## config.mk

```make
export PLATFORM = ihp-sg13g2
export DESIGN_NAME = int_sched
export DESIGN_NICKNAME = d
export VERILOG_FILES = /design/src/rtl/int_sched.sv
export SDC_FILE = /design/constraint.sdc
export NUM_CORES = 1
export LEC_CHECK = 0
export ABC_AREA = 1
export BUFFER_PORTS_ARGS = -buffer_cell sg13g2_buf_2
export CAP_MARGIN = 25
export CELL_PAD_IN_SITES_DETAIL_PLACEMENT = 1
export CELL_PAD_IN_SITES_GLOBAL_PLACEMENT = 1
export CORE_AREA = 20 20 211 157
export DETAILED_ROUTE_END_ITERATION = 16
export DIE_AREA = 0 0 231 177
export PLACE_DENSITY = 0.95
export SLEW_MARGIN = 30
export SYNTH_ARGS = -nofsm -noshare
export SYNTH_HDL_FRONTEND = slang
export SYNTH_SLANG_ARGS = --single-unit
```

## constraint.sdc

```tcl
create_clock -name clk_i -period 3.1 [get_ports clk_i]
set_clock_uncertainty 0.2 [all_clocks]
set_input_delay 0 -clock clk_i [delete_from_list [all_inputs] [get_ports clk_i]]
set_output_delay 0 -clock clk_i [all_outputs]
set_load 0.005 [all_outputs]
```

## src/rtl/int_sched.sv

```systemverilog
// Machine-mode interrupt scheduler: owns the trap CSRs and asks the pipeline
// controller to redirect fetch on interrupt entry and on mret.
module int_sched #(
    parameter int                    ADDR_WIDTH = 32,
    parameter logic [ADDR_WIDTH-1:0] MTVEC_RST  = 32'h0000_0100
) (
    input  logic                  clk_i,
    input  logic                  rst_n_i,
    input  logic                  timer_irq_i,
    input  logic                  ext_irq_i,
    input  logic                  stall_i,
    input  logic                  jump_we_i,
    input  logic [ADDR_WIDTH-1:0] pc_i,
    input  logic                  mret_i,
    input  logic                  csr_we_i,
    input  logic [11:0]           csr_waddr_i,
    input  logic [ADDR_WIDTH-1:0] csr_wdata_i,
    input  logic [11:0]           csr_raddr_i,
    output logic [ADDR_WIDTH-1:0] csr_rdata_o,
    // int_en_o is a one-cycle redirect request with isr_pc_o valid alongside it;
    // the pipeline controller has no back-pressure, so there is no ready signal.
    output logic                  int_en_o,
    output logic [ADDR_WIDTH-1:0] isr_pc_o,
    // Debug view of the FSM: 0 IDLE, 1 WAIT, 2 ENTER, 3 BUSY, 4 RET.
    output logic [2:0]            dbg_state_o
);

    typedef enum logic [2:0] {
        ST_IDLE  = 3'd0,
        ST_WAIT  = 3'd1,
        ST_ENTER = 3'd2,
        ST_BUSY  = 3'd3,
        ST_RET   = 3'd4
    } state_t;

    localparam logic [11:0] CSR_MSTATUS = 12'h300;
    localparam logic [11:0] CSR_MIE     = 12'h304;
    localparam logic [11:0] CSR_MTVEC   = 12'h305;
    localparam logic [11:0] CSR_MEPC    = 12'h341;
    localparam logic [11:0] CSR_MCAUSE  = 12'h342;
    localparam logic [11:0] CSR_MIP     = 12'h344;

    localparam logic [ADDR_WIDTH-1:0] ALIGN_MASK = ~{{(ADDR_WIDTH-2){1'b0}}, 2'b11};
    localparam logic [ADDR_WIDTH-1:0] CAUSE_EXT  = {1'b1, {(ADDR_WIDTH-5){1'b0}}, 4'hB};
    localparam logic [ADDR_WIDTH-1:0] CAUSE_TMR  = {1'b1, {(ADDR_WIDTH-5){1'b0}}, 4'h7};

    state_t                r_state;
    state_t                w_next;
    logic                  r_mie;
    logic                  r_mpie;
    logic                  r_mtie;
    logic                  r_meie;
    logic [ADDR_WIDTH-1:0] r_mtvec;
    logic [ADDR_WIDTH-1:0] r_mepc;
    logic [ADDR_WIDTH-1:0] r_mcause;
    logic                  w_ext_take;
    logic                  w_pending;
    logic                  w_quiet;

    assign w_ext_take  = r_meie & ext_irq_i;
    assign w_pending   = r_mie & (w_ext_take | (r_mtie & timer_irq_i));
    assign w_quiet     = ~stall_i & ~jump_we_i;
    assign dbg_state_o = r_state;

    always_ff @(posedge clk_i or negedge rst_n_i) begin
        if (!rst_n_i) begin
            r_state <= ST_IDLE;
        end else begin
            r_state <= w_next;
        end
    end

    always_comb begin
        w_next = r_state;
        case (r_state)
            ST_IDLE: begin
                if (mret_i)                    w_next = ST_RET;
                else if (w_pending && w_quiet) w_next = ST_ENTER;
                else if (w_pending)            w_next = ST_WAIT;
            end
            ST_WAIT: begin
                if (!w_pending)   w_next = ST_IDLE;
                else if (w_quiet) w_next = ST_ENTER;
            end
            ST_ENTER: w_next = ST_BUSY;
            ST_BUSY: begin
                if (mret_i)                    w_next = ST_RET;
                else if (w_pending && w_quiet) w_next = ST_ENTER;
                else if (w_pending)            w_next = ST_WAIT;
            end
            ST_RET:  w_next = ST_IDLE;
            default: w_next = ST_IDLE;
        endcase
    end

    // Hardware trap updates are written after the software write so they win.
    always_ff @(posedge clk_i or negedge rst_n_i) begin
        if (!rst_n_i) begin
            r_mie    <= 1'b0;
            r_mpie   <= 1'b0;
            r_mtie   <= 1'b0;
            r_meie   <= 1'b0;
            r_mtvec  <= MTVEC_RST;
            r_mepc   <= '0;
            r_mcause <= '0;
        end else begin
            if (csr_we_i) begin
                case (csr_waddr_i)
                    CSR_MSTATUS: begin
                        r_mie  <= csr_wdata_i[3];
                        r_mpie <= csr_wdata_i[7];
                    end
                    CSR_MIE: begin
                        r_mtie <= csr_wdata_i[7];
                        r_meie <= csr_wdata_i[11];
                    end
                    CSR_MTVEC:  r_mtvec  <= csr_wdata_i & ALIGN_MASK;
                    CSR_MEPC:   r_mepc   <= csr_wdata_i & ALIGN_MASK;
                    CSR_MCAUSE: r_mcause <= csr_wdata_i;
                    default: ;
                endcase
            end
            if (r_state == ST_ENTER) begin
                r_mepc   <= pc_i & ALIGN_MASK;
                r_mcause <= w_ext_take ? CAUSE_EXT : CAUSE_TMR;
                r_mpie   <= r_mie;
                r_mie    <= 1'b0;
            end else if (r_state == ST_RET) begin
                r_mie  <= r_mpie;
                r_mpie <= 1'b1;
            end
        end
    end

    always_comb begin
        csr_rdata_o = '0;
        case (csr_raddr_i)
            CSR_MSTATUS: begin
                csr_rdata_o[3] = r_mie;
                csr_rdata_o[7] = r_mpie;
            end
            CSR_MIE: begin
                csr_rdata_o[7]  = r_mtie;
                csr_rdata_o[11] = r_meie;
            end
            CSR_MTVEC:  csr_rdata_o = r_mtvec;
            CSR_MEPC:   csr_rdata_o = r_mepc;
            CSR_MCAUSE: csr_rdata_o = r_mcause;
            CSR_MIP: begin
                csr_rdata_o[7]  = timer_irq_i;
                csr_rdata_o[11] = ext_irq_i;
            end
            default: csr_rdata_o = '0;
        endcase
    end

    always_comb begin
        int_en_o = 1'b0;
        isr_pc_o = '0;
        case (r_state)
            ST_ENTER: begin
                int_en_o = 1'b1;
                isr_pc_o = r_mtvec;
            end
            ST_RET: begin
                int_en_o = 1'b1;
                isr_pc_o = r_mepc;
            end
            default: ;
        endcase
    end

endmodule
```

## ihp-sg13g2_excerpts/config.mk

```make
# Some lines of ihp-sg13g2/config.mk
# The design's config.mk overrides what is set with ?=.
export DONT_USE_CELLS += \
sg13g2_lgcp_1 \
sg13g2_sighold \
sg13g2_slgcp_1 \
sg13g2_dfrbp_2
export IO_PLACER_V ?= Metal2
export IO_PLACER_H ?= Metal3
export CORE_MARGIN ?= 17.5
export PLACE_DENSITY ?= 0.65
export MIN_ROUTING_LAYER    ?= Metal2
export MAX_ROUTING_LAYER    ?= Metal5
```

## ihp-sg13g2_excerpts/tech.lef

```lef
# Some lines of ihp-sg13g2/lef/sg13g2_tech.lef
LAYER Metal2
  TYPE ROUTING ;
  DIRECTION VERTICAL ;
  PITCH 0.48 ;
  WIDTH 0.20 ;
END Metal2
LAYER Metal3
  TYPE ROUTING ;
  DIRECTION HORIZONTAL ;
  PITCH 0.42 ;
  WIDTH 0.20 ;
END Metal3
LAYER Metal4
  TYPE ROUTING ;
  DIRECTION VERTICAL ;
  PITCH 0.48 ;
  WIDTH 0.20 ;
END Metal4
LAYER Metal5
  TYPE ROUTING ;
  DIRECTION HORIZONTAL ;
  PITCH 0.42 ;
  WIDTH 0.20 ;
END Metal5
# Some lines of ihp-sg13g2/lef/sg13g2_stdcell.lef
SITE CoreSite
  CLASS CORE ;
  SIZE 0.48 BY 3.78 ;
END CoreSite
```

## ihp-sg13g2_excerpts/setRC.tcl

```tcl
# Some lines of ihp-sg13g2/setRC.tcl
# Resistance in kohm and capacitance in pF, per um of wire. Final timing uses extracted values instead.
set_layer_rc -layer Metal2 -resistance 2.53519E-03 -capacitance 1.69121E-04
set_layer_rc -layer Metal3 -resistance 1.54329E-03 -capacitance 1.82832E-04
set_layer_rc -layer Metal4 -resistance 6.31424E-04 -capacitance 1.66454E-04
set_layer_rc -layer Metal5 -resistance 6.84051E-04 -capacitance 8.57431E-05
set_wire_rc -signal -resistance 2.07259E-03 -capacitance 1.73072E-04
set_wire_rc -clock -resistance 2.48603E-03 -capacitance 1.44812E-04
```

## ihp-sg13g2_excerpts/cells.lib

```liberty
/* Excerpt of the cell library that the flow read, with its values unchanged. Cells: for some kinds
   of gate, the type with the most instances after synthesis of run 1. Some cells of the worst setup
   path after layout of run 1 are included. Delay tables are given for some arcs of that path. Other
   cells, attributes and tables are omitted. */
/* ihp-sg13g2/lib/sg13g2_stdcell_typ_1p20V_25C.lib */
library (sg13g2_stdcell_typ_1p20V_25C) {
  delay_model : table_lookup;
  capacitive_load_unit (1,pf);
  leakage_power_unit : "1pW";
  time_unit : "1ns";
  voltage_unit : "1V";
  nom_temperature : 25;
  nom_voltage : 1.2;
  operating_conditions (sg13g2_stdcell_typ_1p20V_25C) {
    process : 1;
    temperature : 25;
    voltage : 1.2;
  }
  lu_table_template (TIMING_DELAY_7x7ds1) {
    variable_1 : input_net_transition;
    variable_2 : total_output_net_capacitance;
  }
  cell (sg13g2_buf_2) {
    area : 9.072;
    pin (X) {
      direction : "output";
      function : "A";
      max_capacitance : 0.6;
      timing () {
        related_pin : "A";
        timing_sense : positive_unate;
        timing_type : combinational;
        cell_fall (TIMING_DELAY_7x7ds1) {
          index_1 ("0.0186, 0.0966, 0.174, 0.3294, 0.6408, 1.263, 2.5074");
          index_2 ("0.001, 0.0468, 0.078, 0.1296, 0.216, 0.36, 0.6");
          values ( \
            "0.0610477, 0.122568, 0.157706, 0.215185, 0.311077, 0.470558, 0.736255", \
            "0.0973287, 0.160149, 0.195372, 0.252816, 0.348678, 0.508213, 0.773823", \
            "0.121182, 0.185907, 0.221283, 0.278717, 0.374545, 0.533945, 0.799671", \
            "0.154834, 0.224317, 0.259635, 0.317004, 0.4127, 0.572011, 0.837483", \
            "0.200369, 0.278554, 0.314848, 0.371552, 0.466412, 0.625818, 0.890958", \
            "0.25536, 0.348347, 0.386094, 0.442896, 0.537948, 0.696205, 0.961124", \
            "0.323575, 0.436744, 0.478766, 0.539276, 0.635419, 0.794093, 1.05872" \
          );
        }
      }
    }
    pin (A) {
      direction : "input";
      capacitance : 0.00261926;
    }
  }
  cell (sg13g2_dfrbpq_1) {
    area : 48.9888;
    cell_leakage_power : 510.516;
    pin (Q) {
      direction : "output";
      function : "IQ";
      max_capacitance : 0.3;
    }
    pin (CLK) {
      direction : "input";
      capacitance : 0.00276968;
    }
    pin (D) {
      direction : "input";
      capacitance : 0.00141962;
    }
    pin (RESET_B) {
      direction : "input";
      capacitance : 0.00508666;
    }
    ff (IQ,IQN) {
      clear : "RESET_B'";
      clocked_on : "CLK";
      next_state : "D";
    }
  }
  cell (sg13g2_inv_1) {
    area : 5.4432;
    cell_leakage_power : 63.0032;
    pin (Y) {
      direction : "output";
      function : "!(A)";
      max_capacitance : 0.3;
    }
    pin (A) {
      direction : "input";
      capacitance : 0.00286745;
    }
  }
  cell (sg13g2_nand3_1) {
    area : 9.072;
    cell_leakage_power : 87.1848;
    pin (Y) {
      direction : "output";
      function : "!(A*B*C)";
      max_capacitance : 0.3;
    }
    pin (A) {
      direction : "input";
      capacitance : 0.00287977;
    }
    pin (B) {
      direction : "input";
      capacitance : 0.00300949;
    }
    pin (C) {
      direction : "input";
      capacitance : 0.00297917;
    }
  }
  cell (sg13g2_nor2_1) {
    area : 7.2576;
    pin (Y) {
      direction : "output";
      function : "!(A+B)";
      max_capacitance : 0.3;
      timing () {
        related_pin : "B";
        timing_sense : negative_unate;
        timing_type : combinational;
        cell_rise (TIMING_DELAY_7x7ds1) {
          index_1 ("0.0186, 0.0966, 0.174, 0.3294, 0.6408, 1.263, 2.5074");
          index_2 ("0.001, 0.0234, 0.039, 0.0648, 0.108, 0.18, 0.3");
          values ( \
            "0.0354437, 0.167884, 0.257977, 0.406183, 0.654438, 1.06774, 1.75696", \
            "0.0583183, 0.203188, 0.293381, 0.442158, 0.690831, 1.10461, 1.79402", \
            "0.0706742, 0.236449, 0.327929, 0.476635, 0.725244, 1.14, 1.82824", \
            "0.0875366, 0.294866, 0.395804, 0.54924, 0.798443, 1.21217, 1.90141", \
            "0.110238, 0.382659, 0.507416, 0.682432, 0.944948, 1.36212, 2.05097", \
            "0.139966, 0.503209, 0.664244, 0.885028, 1.19355, 1.64636, 2.34522", \
            "0.178398, 0.659607, 0.878351, 1.16965, 1.5666, 2.11326, 2.89652" \
          );
        }
      }
    }
    pin (A) {
      direction : "input";
      capacitance : 0.00304068;
    }
    pin (B) {
      direction : "input";
      capacitance : 0.00291906;
    }
  }
}
```

* Word level (Yosys, flattened, before mapping)
Index checks and enable logic that the tools add are counted.
** Storage, ports and cells
- Bits in registers :: 101
- Bits in latches :: 0
- Memory bits (writable) :: 0
- Memory bits (read-only) :: 0
- Bits of input ports :: 96
- Output and inout bits :: 68
- Logic and storage cells :: 77
- Memories :: 0
** Operators by class
- Add/sub/neg operators :: 0
- Multipliers :: 0
- Divide/modulo/power cells :: 0
- Order comparisons :: 0
- Eq/ne operators :: 17
- Shift-type cells :: 0
- Muxes and demuxes :: 30
- Bitwise operators :: 7
- Reductions and logical operators :: 15
** Operators by type and width (number)
- $mux 32 :: 6
- $eq 12x10->1 const B :: 11
- $pmux 32 s2 :: 1
- $pmux 20 s3 :: 1
- $pmux 3 s3 :: 4
- $mux 3 :: 5
- $reduce_and 2->1 :: 6
- $mux 1 :: 9
- $eq 3x2->1 const B :: 2
- $pmux 1 s6 :: 1
- $reduce_bool 2->1 :: 3
- $reduce_bool 3->1 :: 2
- $pmux 1 s5 :: 1
- $and 1x1->1 :: 4
- $mux 4 :: 1
- $ne 4x1->1 const B :: 1
- $pmux 1 s4 :: 1
- $reduce_or 2->1 :: 2
- $eq 3x1->1 const B :: 1
- $eq 3x3->1 const B :: 1
- $logic_not 3->1 :: 1
- $ne 3x3->1 const B :: 1
- $not 1->1 :: 2
- $logic_and 1x1->1 :: 1
- $or 1x1->1 :: 1

* Logic depth before layout (Yosys ltp)
Gate-level depths: netlist of run 1.
- Depth in word-level cells :: 7
- Mapped depth :: 11
- Gate-level depth less buffers :: 9

* Worst setup path after synthesis of run 1
Ideal clock, no wire load.
- Path kind :: register to register
- From :: reg r_state[1] (netlist: dbg_state_o[1])
- To :: reg r_mepc[12]
- Library setup time :: 0.118 ns
- Data arrival time :: 0.859 ns
- Data required time :: 2.782 ns
- Setup slack :: 1.923 ns
- Cell stages (with the launch flop) :: 11
- Buffers on the path :: 3
- Clock period less this slack :: 1.177 ns
- Path through :: dfrbpq_1 -> inv_1 -> nor2_2 -> nand2_1 -> buf_8 -> inv_4 -> buf_8 -> buf_8 -> a21oi_1 -> nand2b_2 -> nand2_1
** On the way
- Cells in the longest elaborated chain, start to end :: 3
- Elaborated cells on any way between the ends :: 5
- Classes of those cells :: eq/ne (1); mux (1); reduce/logical (3)
** Ends and longest elaborated chain
- from (decl) :: line 47 : state_t r_state;
- from (signal assigned) :: line 69 : r_state <= w_next;
- $eq 3x2->1 (*) :: line 123 : if (r_state == ST_ENTER) begin
- $reduce_bool 2->1 (no line)
- $reduce_and 2->1 (no line)
- to (signal assigned) :: line 118 : CSR_MEPC: r_mepc <= csr_wdata_i & ALIGN_MASK;
- to (signal assigned) :: line 124 : r_mepc <= pc_i & ALIGN_MASK;
- to (decl) :: line 54 : logic [ADDR_WIDTH-1:0] r_mepc;
Every way passes the cells marked *; elsewhere a longest branch is shown, timed or not.
A chain may end at the register's enable or synchronous reset.

* Final worst setup path of run 1
- From :: in csr_waddr_i[11]
- To :: reg r_mtie
** On the way
- Cells in the longest elaborated chain, start to end :: 2
** Ends and longest elaborated chain
- from (decl) :: line 16 : input logic [11:0] csr_waddr_i,
- $eq 12x10->1 :: line 108 : case (csr_waddr_i)
- $reduce_and 2->1 (no line)
- to (signal assigned) :: line 114 : r_mtie <= csr_wdata_i[7];
- to (decl) :: line 51 : logic r_mtie;
Every way passes these cells.

* Use of the excerpt's cells after synthesis of run 1
** Cells by type
- nand3_1 :: number 167, area 1515.0 um2
- inv_1 :: number 105, area 571.5 um2
- dfrbpq_1 :: number 99, area 4849.9 um2
- nor2_1 :: number 48, area 348.4 um2
- buf_2 :: number 17, area 154.2 um2
- types not in the excerpt (19) :: number 396, area 3877.4 um2
- all cells :: number 832, area 11316.4 um2

* Slew, load and delay along the final worst setup path of run 1
Extracted parasitics: loads include the wires, and delays are computed at the effective capacitance, not at the whole load.
** Launch
- Path kind :: input to register
- Input arrival :: 0.0000 ns
** Arc by arc
- dlygate4sd3_1 :: timing arc A->X, transitions fall->fall, wire delay to the input 0.0001 ns, input slew 0.0001 ns, fanout 1, load capacitance 0.0035 pF, cell delay 0.3573 ns
- buf_2 :: timing arc A->X, transitions fall->fall, wire delay to the input 0.0000 ns, input slew 0.0382 ns, fanout 1, load capacitance 0.0042 pF, cell delay 0.0745 ns
- nor2_1 :: timing arc B->Y, transitions fall->rise, wire delay to the input 0.0000 ns, input slew 0.0209 ns, fanout 1, load capacitance 0.0038 pF, cell delay 0.0529 ns
- dlygate4sd3_1 :: timing arc A->X, transitions rise->rise, wire delay to the input 0.0000 ns, input slew 0.0489 ns, fanout 1, load capacitance 0.0046 pF, cell delay 0.3735 ns
- nand3_1 :: timing arc B->Y, transitions rise->fall, wire delay to the input 0.0000 ns, input slew 0.0403 ns, fanout 2, load capacitance 0.0135 pF, cell delay 0.1370 ns
- dlygate4sd3_1 :: timing arc A->X, transitions fall->fall, wire delay to the input 0.0002 ns, input slew 0.1307 ns, fanout 1, load capacitance 0.0089 pF, cell delay 0.4456 ns
- nor2b_2 :: timing arc A->Y, transitions fall->rise, wire delay to the input 0.0001 ns, input slew 0.0539 ns, fanout 3, load capacitance 0.0156 pF, cell delay 0.0855 ns
- and2_1 :: timing arc A->X, transitions rise->rise, wire delay to the input 0.0000 ns, input slew 0.0836 ns, fanout 3, load capacitance 0.0163 pF, cell delay 0.1404 ns
- nand3_1 :: timing arc A->Y, transitions rise->fall, wire delay to the input 0.0003 ns, input slew 0.0788 ns, fanout 1, load capacitance 0.0112 pF, cell delay 0.1298 ns
- dlygate4sd3_1 :: timing arc A->X, transitions fall->fall, wire delay to the input 0.0002 ns, input slew 0.1258 ns, fanout 1, load capacitance 0.0111 pF, cell delay 0.4508 ns
- nand2_1 :: timing arc B->Y, transitions fall->rise, wire delay to the input 0.0002 ns, input slew 0.0608 ns, fanout 1, load capacitance 0.0032 pF, cell delay 0.0475 ns
- dlygate4sd3_1 :: timing arc A->X, transitions rise->rise, wire delay to the input 0.0000 ns, input slew 0.0344 ns, fanout 1, load capacitance 0.0029 pF, cell delay 0.3598 ns
** At the end point
- Data arrival time :: 2.6561 ns
- Data required time :: 3.0864 ns
- Setup slack :: 0.4304 ns

==> flow_summary.json, run 1 <==
{
  "status": "finished with violations",
  "violations": "fanout limit",
  "wl_per_cell_um": 30.3,
  "final.setup.tns_ns": 0,
  "viasPerCell": 5.96,
  "syn_to_final_growth_pct": 31.1,
  "holdWs_ns": 0.0380,
  "p_int_w": 0.00274,
  "drc": 0,
  "fp.dieW_um": 231,
  "ant_nets": 0,
  "fin_nets": 1233,
  "synth_xor_area_share_pct": 0,
  "ir_drop_mv": 3.79,
  "metal2Wirelength_um": 19100,
  "clock-sinks": 99,
  "synthDistinctLibCells": 24,
  "htreeDepth": 4,
  "grt_pass1_vias": 7180,
  "stdcell_area_mm2": 0.0148,
  "p_comb_share_pct": 11.5,
  "synth_comb_area_leader": "simple AND/OR/NAND/NOR gates",
  "cap_violations": 0,
  "yosys.area_share.simple_pct": 33.9,
  "die-height_um": 177,
  "start_kind": "primary input",
  "slowest_delay_ns": 0.45,
  "rows": 35,
  "slew_headroom_pct": 86.3,
  "vias": 6838,
  "avgSynthCellArea_um2": 13.6,
  "ys.warnings.count": 1,
  "clockPowerShare_pct": 35.4,
  "hold_viol": 0,
  "gp_congestion": 0.559,
  "cts_tree": "done",
  "grt_use_total_pct": 11.2,
  "ctsRootBufferMaster": "buf_8",
  "fmax_mhz": 375,
  "synth.area.mux_share_pct": 0,
  "crit_fanout": 3,
  "cp_common_cell": "dlygate4sd3_1",
  "dr.pass1.iters": 5,
  "post-route-period-util_pct": 86.1,
  "cp.arrival_ns": 2.66,
  "die_area_mm2": 0.0409,
  "numCtsBuffers": 17,
  "pre_cts_ws_ns": 1.19,
  "critPathKind": "in2reg",
  "seq_area_frac_synth_pct": 42.9,
  "drt-total-wl_um": 34800,
  "p_leak_nw": 625,
  "metal3WireLength_um": 14300,
  "critical_path.slowest_cell": "dlygate4sd3_1",
  "swShare_pct": 19.1,
  "portBuffers": 159,
  "hold_class": "in2reg",
  "tightest_slew_ns": 0.343,
  "pwr_density_cell_mw_per_mm2": 228,
  "grt_pass1_wl_um": 52700,
  "grt-ovfl-total": 0,
  "worstPathRequired_ns": 3.09,
  "drt_iter0_markers": 378,
  "grt_max_degree": 17,
  "path_clk_slew_ns": 0.03,
  "synth_compound_area_share_pct": 9.70,
  "tap_cells": 0,
  "seq_power_share_pct": 53.1,
  "period_needed_ns": 2.67,
  "dr_wl_metal4_um": 1370,
  "synth_cells": 832,
  "cp_cell_sequence": "dlygate4sd3_1, buf_2, nor2_1, dlygate4sd3_1, nand3_1, dlygate4sd3_1, nor2b_2, and2_1, nand3_1, dlygate4sd3_1, nand2_1, dlygate4sd3_1",
  "crit_path_end_kind": "flop",
  "pin_count": 164,
  "rsz0062_at_grt": "false",
  "clockBufferDepth": 2,
  "antenna_found_initial": 0,
  "drive_gt1_share_pct": 19.0,
  "worst_slack_ns": 0.430,
  "syn_area_mm2": 0.0113,
  "ys_seq_elements": 99,
  "slew_violations": 0,
  "power_switching_w": 0.000645,
  "finalSetupViolations": 0,
  "n_antenna_cell": 0,
  "insertion_delay_ns": 0.30,
  "place_area_mm2": 0.0125,
  "cts_setup_buffers": 0,
  "dp_hpwl_um": 24600,
  "design.core.area_mm2": 0.0252,
  "start_util_pct": 44.9,
  "drv_fanout": 1
}
[critical path: cells and delay by family]
family / cells / cell delay (ns)
and+or+nand+nor: 6 / 0.60
buffers and inverters: 6 / 2.06
[synth_stat cells]
| library cell | count | share of area, % |
|---|---|---|
| nor2b_1 | 11 | 0.88 |
| nand2b_2 | 28 | 3.6 |
| nor2_2 | 3 | 0.29 |
| buf_8 | 25 | 5.2 |
| buf_2 | 17 | 1.4 |
| buf_4 | 9 | 1.2 |
| buf_1 | 7 | 0.45 |
| and2_1 | 3 | 0.24 |
| nor4_1 | 4 | 0.38 |
| nand2b_1 | 5 | 0.40 |
| nand2_1 | 167 | 11 |
| nor2_1 | 48 | 3.1 |
| o21ai_1 | 92 | 7.4 |
| dfrbpq_1 | 99 | 43 |
| inv_4 | 2 | 0.19 |
| nor3_1 | 3 | 0.24 |
| nand3_1 | 167 | 13 |
| nor3_2 | 2 | 0.29 |
| inv_1 | 105 | 5.1 |
| tielo | 1 | 0.064 |
| a21oi_1 | 29 | 2.3 |
| inv_2 | 1 | 0.064 |
| nand2_2 | 3 | 0.29 |
| nor2b_2 | 1 | 0.11 |
[cell type report]
cell class | count | area, um2
Multi-Input combinational cell | 566 | 4930
Clock buffer | 17 | 749
Timing Repair Buffer | 343 | 3620
Tie cell | 2 | 14.5
Sequential cell | 99 | 4850
Inverter | 108 | 601
Fill cell | 1796 | 10400
Clock inverter | 13 | 70.8
[cell usage in the layout, fill, tap and decap left out, types with 4 or more instances in the layout]
master           n
a21oi_1         29
buf_1           90
buf_16          16
buf_2          161
dfrbpq_1        99
dlygate4sd3_1   92
inv_1          118
nand2_1        167
nand2b_1         5
nand2b_2        28
nand3_1        167
nor2_1          48
nor2b_1         11
nor4_1           4
o21ai_1         92
[power groups by stage]
stage               combinational [W]  clock [W]  sequential, W
floorplan                    0.000146          0        0.00180
global placement             0.000300          0        0.00181
detailed placement           0.000313          0        0.00181
CTS                          0.000377    0.00120        0.00179
global route                 0.000426    0.00126        0.00180
finish                       0.000389    0.00120        0.00179
[stage by stage]
stage          power, W  utilization, %  instances
3_3_place_gp    0.00211            49.6       1026
6_report        0.00338            58.8       1148
4_1_cts         0.00337            58.8       1148
5_1_grt         0.00348            58.8       1148
2_1_floorplan   0.00195               -        833
3_5_place_dp    0.00212            49.6       1026
[cells by family (layout without fill, tap and decap cells)]
family,count (synthesis),in the layout
buffers and inverters,166,481
AO/OA/AOI/OAI,121,121
other,1,2
flip-flops,99,99
AND/OR/NAND/NOR,445,445
[per-layer routing]
metal | part of all wire [%] | GRT usage, %
Metal2 | 55 | 29.8
Metal3 | 41 | 16.3
Metal4 | 3.9 | 0.512
Metal5 | 0.11 | 0
[worst paths after layout]
kind / endpoint / slack (ns) / cells past startpoint / start
setup / recovery: r_mtie / 0.43 / 12 / csr_waddr_i[11]
max in group asynchronous: r_mepc[31] / 1.72 / 6 / rst_n_i
hold reg to reg: r_mcause[1] / 0.10 / 2 / r_mcause[1]
hold / removal: r_mtvec[8] / 0.04 / 3 / csr_wdata_i[8]
setup reg to reg: r_mepc[10] / 1.10 / 9 / dbg_state_o[1]
min in group asynchronous: r_mepc[18] / 0.08 / 2 / rst_n_i
[repair_timing]
item,in CTS,in global routing
hold buffers,92,0
endpoints found under the setup margin,0,0
endpoints found under the hold margin,111,0
gates resized for setup,0,0
[registers in the layout (all words and copies together), names as in the netlist]
register	cells
r_mtvec	30
r_mepc	30
dbg_state_o	3
r_mie	1
r_mtie	1
r_meie	1
r_mpie	1
r_mcause	32
(Power assumes the default switching activity.)
==> run 2, diff against run 1 <==
--- a/config.mk
+++ b/config.mk
@@ -10,9 +10,10 @@
 export CAP_MARGIN = 25
 export CELL_PAD_IN_SITES_DETAIL_PLACEMENT = 1
 export CELL_PAD_IN_SITES_GLOBAL_PLACEMENT = 1
-export CORE_AREA = 20 20 211 157
+export CORE_AREA = 20 20 209 156
+export CTS_BUF_LIST = sg13g2_buf_4
 export DETAILED_ROUTE_END_ITERATION = 16
-export DIE_AREA = 0 0 231 177
+export DIE_AREA = 0 0 229 176
 export PLACE_DENSITY = 0.95
 export SLEW_MARGIN = 30
 export SYNTH_ARGS = -nofsm -noshare
==> constraint.sdc (replaced) <==
create_clock -name clk_i -period 3.1 [get_ports clk_i]
set_clock_uncertainty 0.2 [all_clocks]
set_input_delay 0.62 -clock clk_i [delete_from_list [all_inputs] [get_ports clk_i]]
set_output_delay 0.62 -clock clk_i [all_outputs]
set_load 0.005 [all_outputs]
==> flow_summary.json, run 2 (synthesis results as in run 1) <==
{
  "status": "finished with violations",
  "violations": "fanout limit",
  "reg2reg_from": "dbg_state_o[1]",
  "fp.dieW_um": 229,
  "worstHoldPathCells": 2,
  "design.core.area_mm2": 0.0250,
  "finalSetupViolations": 0,
  "fmax_mhz": 374,
  "htreeDepth": 4,
  "grt_max_degree": 17,
  "hp-start": "r_mcause[1]",
  "pin_count": 164,
  "crit_path_end_kind": "primary output",
  "wl_per_cell_um": 27.5,
  "holdPathEnd": "r_mcause[1]",
  "fin_nets": 1140,
  "slew_headroom_pct": 84.7,
  "tap_cells": 0,
  "metal3WireLength_um": 13100,
  "dr_wl_metal4_um": 391,
  "die-height_um": 176,
  "pwr_density_cell_mw_per_mm2": 203,
  "start_kind": "primary input",
  "die_area_mm2": 0.0403,
  "critPathKind": "in2out",
  "gp_congestion": 0.546,
  "post-route-period-util_pct": 86.3,
  "final.setup.tns_ns": 0,
  "rr_worst_depth": 12,
  "drc": 0,
  "start_util_pct": 45.3,
  "metal2Wirelength_um": 15600,
  "drt-total-wl_um": 29100,
  "cts_setup_buffers": 0,
  "largest_register_ffs": 32,
  "hold_viol": 0,
  "drt_iter0_markers": 246,
  "n_antenna_cell": 0,
  "numCtsBuffers": 17,
  "rows": 35,
  "clock-sinks": 99,
  "dp_cells": 1025,
  "grt_pass1_vias": 6406,
  "cts_hold_buffers": 0,
  "rsz0062_at_grt": "false",
  "portBuffers": 159,
  "antenna_found_initial": 0,
  "crit_fanout": 8,
  "grt_pass1_wl_um": 44400,
  "ctsRootBufferMaster": "buf_4",
  "hold_class": "reg2reg",
  "cts_resized": 0,
  "period_needed_ns": 2.67,
  "clockBufferDepth": 2,
  "dr.pass1.iters": 4,
  "tightest_slew_ns": 0.385,
  "place_area_mm2": 0.0125,
  "insertion_delay_ns": 0.29,
  "worstPathRequired_ns": 2.28,
  "grt-ovfl-total": 0,
  "syn_to_final_growth_pct": 13.3,
  "reg.largest.list": "r_mcause x32, r_mepc x30, r_mtvec x30",
  "cap_violations": 0,
  "drive_gt1_share_pct": 20.7,
  "viasPerCell": 5.65,
  "instances_no_fill": 1055,
  "timing.rr.end": "r_mepc[25]",
  "cp.arrival_ns": 1.85,
  "slew_violations": 0,
  "p_leak_nw": 700,
  "dp_hpwl_um": 24300,
  "ir_drop_mv": 2.56,
  "stdcell_area_mm2": 0.0128,
  "grt_use_total_pct": 9.55,
  "path_clk_slew_ns": 0.05,
  "cts_tree": "done",
  "final_cell_mix": "167 x nand2_1, 167 x nand3_1, 161 x buf_2",
  "drv_fanout": 1,
  "vias": 5962,
  "ant_nets": 0,
  "top_register": "r_mcause",
  "r2r_setup_slack_ns": 0.96
}
[run 2: final cells by class]
cell class	instances	area [um2]
fill	1895	12100
multi-input combinational	566	4930
sequential	99	4850
timing repair buffer	250	2110
inverter	108	601
clock buffer	17	247
clock inverter	13	70.8
tie	2	14.5
[run 2: how the worst max path moves through the flow]
stage                               start              end
after floorplan           csr_raddr_i[10]  csr_rdata_o[23]
after detailed placement   csr_raddr_i[2]  csr_rdata_o[15]
after global routing       csr_raddr_i[2]  csr_rdata_o[12]
after CTS                  csr_raddr_i[2]  csr_rdata_o[15]
final                      csr_raddr_i[2]  csr_rdata_o[15]
after global placement    csr_raddr_i[10]  csr_rdata_o[18]
[run 2: power by group]
| group | switching [W] | total, W | internal (W) |
|---|---|---|---|
| sequential | 0.0000279 | 0.00178 | 0.00176 |
| clock | 0.000295 | 0.000509 | 0.000214 |
| combinational | 0.000173 | 0.000307 | 0.000133 |
| total | 0.000496 | 0.00260 | 0.00210 |
[run 2: layer usage]
layer,global-route usage [%],up-vias,share of wire [%]
Metal1,-,3183,-
Metal2,23.3,2701,54
Metal3,15.7,78,45
Metal4,0,0,1.3
Metal5,0,-,0
[run 2: critical path, cell delays in order]
cell     delay (ns)
buf_2          0.06
nor2_1         0.12
inv_1          0.08
nor3_2         0.22
buf_1          0.25
buf_1          0.21
nand3_1        0.11
nand3_1        0.09
buf_2          0.09
[run 2: per-stage QoR]
| step | worst slack, ns | util [%] | hold WS [ns] | total power, W |
|---|---|---|---|---|
| finish | 0.426 | 51.4 | 0.102 | 0.00260 |
| global route | 0.302 | 51.4 | 0.115 | 0.00269 |
| CTS | 0.419 | 51.4 | 0.104 | 0.00261 |
| detailed placement | 0.422 | 50.1 | 0.0876 | 0.00212 |
| global placement | 0.454 | 50.1 | 0.0787 | 0.00210 |
| floorplan | 1.04 | - | 0.0667 | 0.00195 |
==> run 3, diff against run 2 <==
--- a/config.mk
+++ b/config.mk
@@ -8,12 +8,11 @@
 export ABC_AREA = 1
 export BUFFER_PORTS_ARGS = -buffer_cell sg13g2_buf_2
 export CAP_MARGIN = 25
-export CELL_PAD_IN_SITES_DETAIL_PLACEMENT = 1
+export CELL_PAD_IN_SITES_DETAIL_PLACEMENT = 0
 export CELL_PAD_IN_SITES_GLOBAL_PLACEMENT = 1
-export CORE_AREA = 20 20 209 156
-export CTS_BUF_LIST = sg13g2_buf_4
+export CORE_AREA = 20 20 211 157
 export DETAILED_ROUTE_END_ITERATION = 16
-export DIE_AREA = 0 0 229 176
+export DIE_AREA = 0 0 231 177
 export PLACE_DENSITY = 0.95
 export SLEW_MARGIN = 30
 export SYNTH_ARGS = -nofsm -noshare
==> flow_summary.json, run 3 (synthesis results as in run 1) <==
{
  "grt_util_metal2_pct": 19.9,
  "antenna_found_initial": 0,
  "numCtsBuffers": 17,
  "grt_pass1_vias": 6186,
  "place_area_mm2": 0.0125,
  "finalSetupViolations": 0,
  "slew_violations": 0,
  "grt_use_metal4_pct": 0,
  "clock-sinks": 99,
  "worstPathRequired_ns": 2.28,
  "die_area_mm2": 0.0409,
  "die-height_um": 177,
  "drc": 0,
  "htreeDepth": 4,
  "vias": 6035,
  "reg.largest.list": "r_mcause x32, r_mepc x30, r_mtvec x30",
  "pin_count": 164,
  "hold_class": "reg2reg",
  "crit_path_start": "csr_raddr_i[0]",
  "fp.dieW_um": 231,
  "dr.pass1.iters": 6,
  "cap_violations": 0,
  "final_cell_mix": "167 x nand2_1, 167 x nand3_1, 161 x buf_2",
  "fmax_mhz": 370,
  "drt-total-wl_um": 26600,
  "holdWs_ns": 0.0970,
  "pwr_density_cell_mw_per_mm2": 245,
  "drt_iter0_markers": 250,
  "groute.layer.metal3.usage_pct": 15.0,
  "largest_register_ffs": 32,
  "status": "finished with violations",
  "n_antenna_cell": 0,
  "grt_use_total_pct": 8.58,
  "cp.arrival_ns": 1.89,
  "cts_setup_buffers": 0,
  "dp_hpwl_um": 21900,
  "gp_congestion": 0.555,
  "cts_resized": 0,
  "instances_no_fill": 1060,
  "dp_cells": 1030,
  "rows": 35,
  "rsz0062_at_grt": "false",
  "hold_viol": 0,
  "ir_drop_mv": 4.29,
  "fin_nets": 1145,
  "ant_nets": 0,
  "start_util_pct": 44.9,
  "post-route-period-util_pct": 87.3,
  "cts_hold_buffers": 0,
  "design.core.area_mm2": 0.0252,
  "path_clk_slew_ns": 0.03,
  "critPathKind": "in2out",
  "hp-start": "r_mcause[2]",
  "clockBufferDepth": 2,
  "period_needed_ns": 2.71,
  "final.setup.tns_ns": 0,
  "grt_pass1_wl_um": 40600,
  "syn_to_final_growth_pct": 18.1,
  "crit_fanout": 7,
  "violations": "fanout limit",
  "stdcell_area_mm2": 0.0134,
  "grt-ovfl-total": 0,
  "top_register": "r_mcause",
  "pre_cts_ws_ns": 0.436,
  "tap_cells": 0,
  "p_leak_nw": 803,
  "cts_tree": "done",
  "drv_fanout": 1,
  "worst_slack_ns": 0.395,
  "insertion_delay_ns": 0.30,
  "portBuffers": 159,
  "tightest_slew_ns": 0.408,
  "start_kind": "primary input",
  "reg2reg_from": "dbg_state_o[1]",
  "grt_max_degree": 17,
  "slew_headroom_pct": 83.7,
  "ctsRootBufferMaster": "buf_8",
  "top_usage_layer": "Metal2",
  "viasPerCell": 5.69,
  "wl_per_cell_um": 25.1,
  "drive_gt1_share_pct": 20.6,
  "nFillCells": 1533,
  "crit_path_end_kind": "primary output"
}
run 3: report_power, final:
group	total, W	internal (W)	switching [W]
combinational	0.000299	0.000133	0.000165
clock	0.00118	0.000785	0.000392
sequential	0.00179	0.00176	0.0000280
run 3: critical path, stage by stage:
cell and delay (ns):
buf_2 0.06, nor2b_1 0.25, and2_1 0.19, nand2_2 0.10
inv_4 0.06, buf_1 0.15, buf_1 0.19, nand2_1 0.09
nand3_1 0.08, buf_2 0.09
run 3: cell type report:
class                   instances  area (um2)  area share (%)
multi-input cells             566        4930            36.9
flip-flops and latches         99        4850            36.3
repair buffers                255        2140            16.0
clock buffers                  17         749            5.61
inverters                     108         601            4.49
clock inverters                13        70.8           0.530
tie cells                       2        14.5           0.109
run 3: worst paths after layout:
| path | to | slack [ns] | cells after the start |
|---|---|---|---|
| min in group asynchronous | r_mcause[18] | 0.37 | 1 |
| max | csr_rdata_o[17] | 0.39 | 10 |
| max reg2reg | r_mepc[18] | 1.18 | 12 |
| min | r_mcause[2] | 0.1 | 2 |
| min reg2reg | r_mcause[2] | 0.1 | 2 |
| max in group asynchronous | r_mtvec[2] | 1.61 | 4 |
run 3: layer usage:
| metal | share of wire (%) | wire, um |
|---|---|---|
| Metal5 | 0.011 | 3 |
| Metal4 | 1.6 | 414 |
| Metal2 | 50 | 13400 |
| Metal3 | 48 | 12800 |
run 3: per-stage QoR:
step	utilization (%)	total power, W
after floorplan	-	0.00195
final	53.0	0.00327
after global routing	53.0	0.00337
after detailed placement	49.7	0.00211
after global placement	49.7	0.00210
after CTS	53.0	0.00329
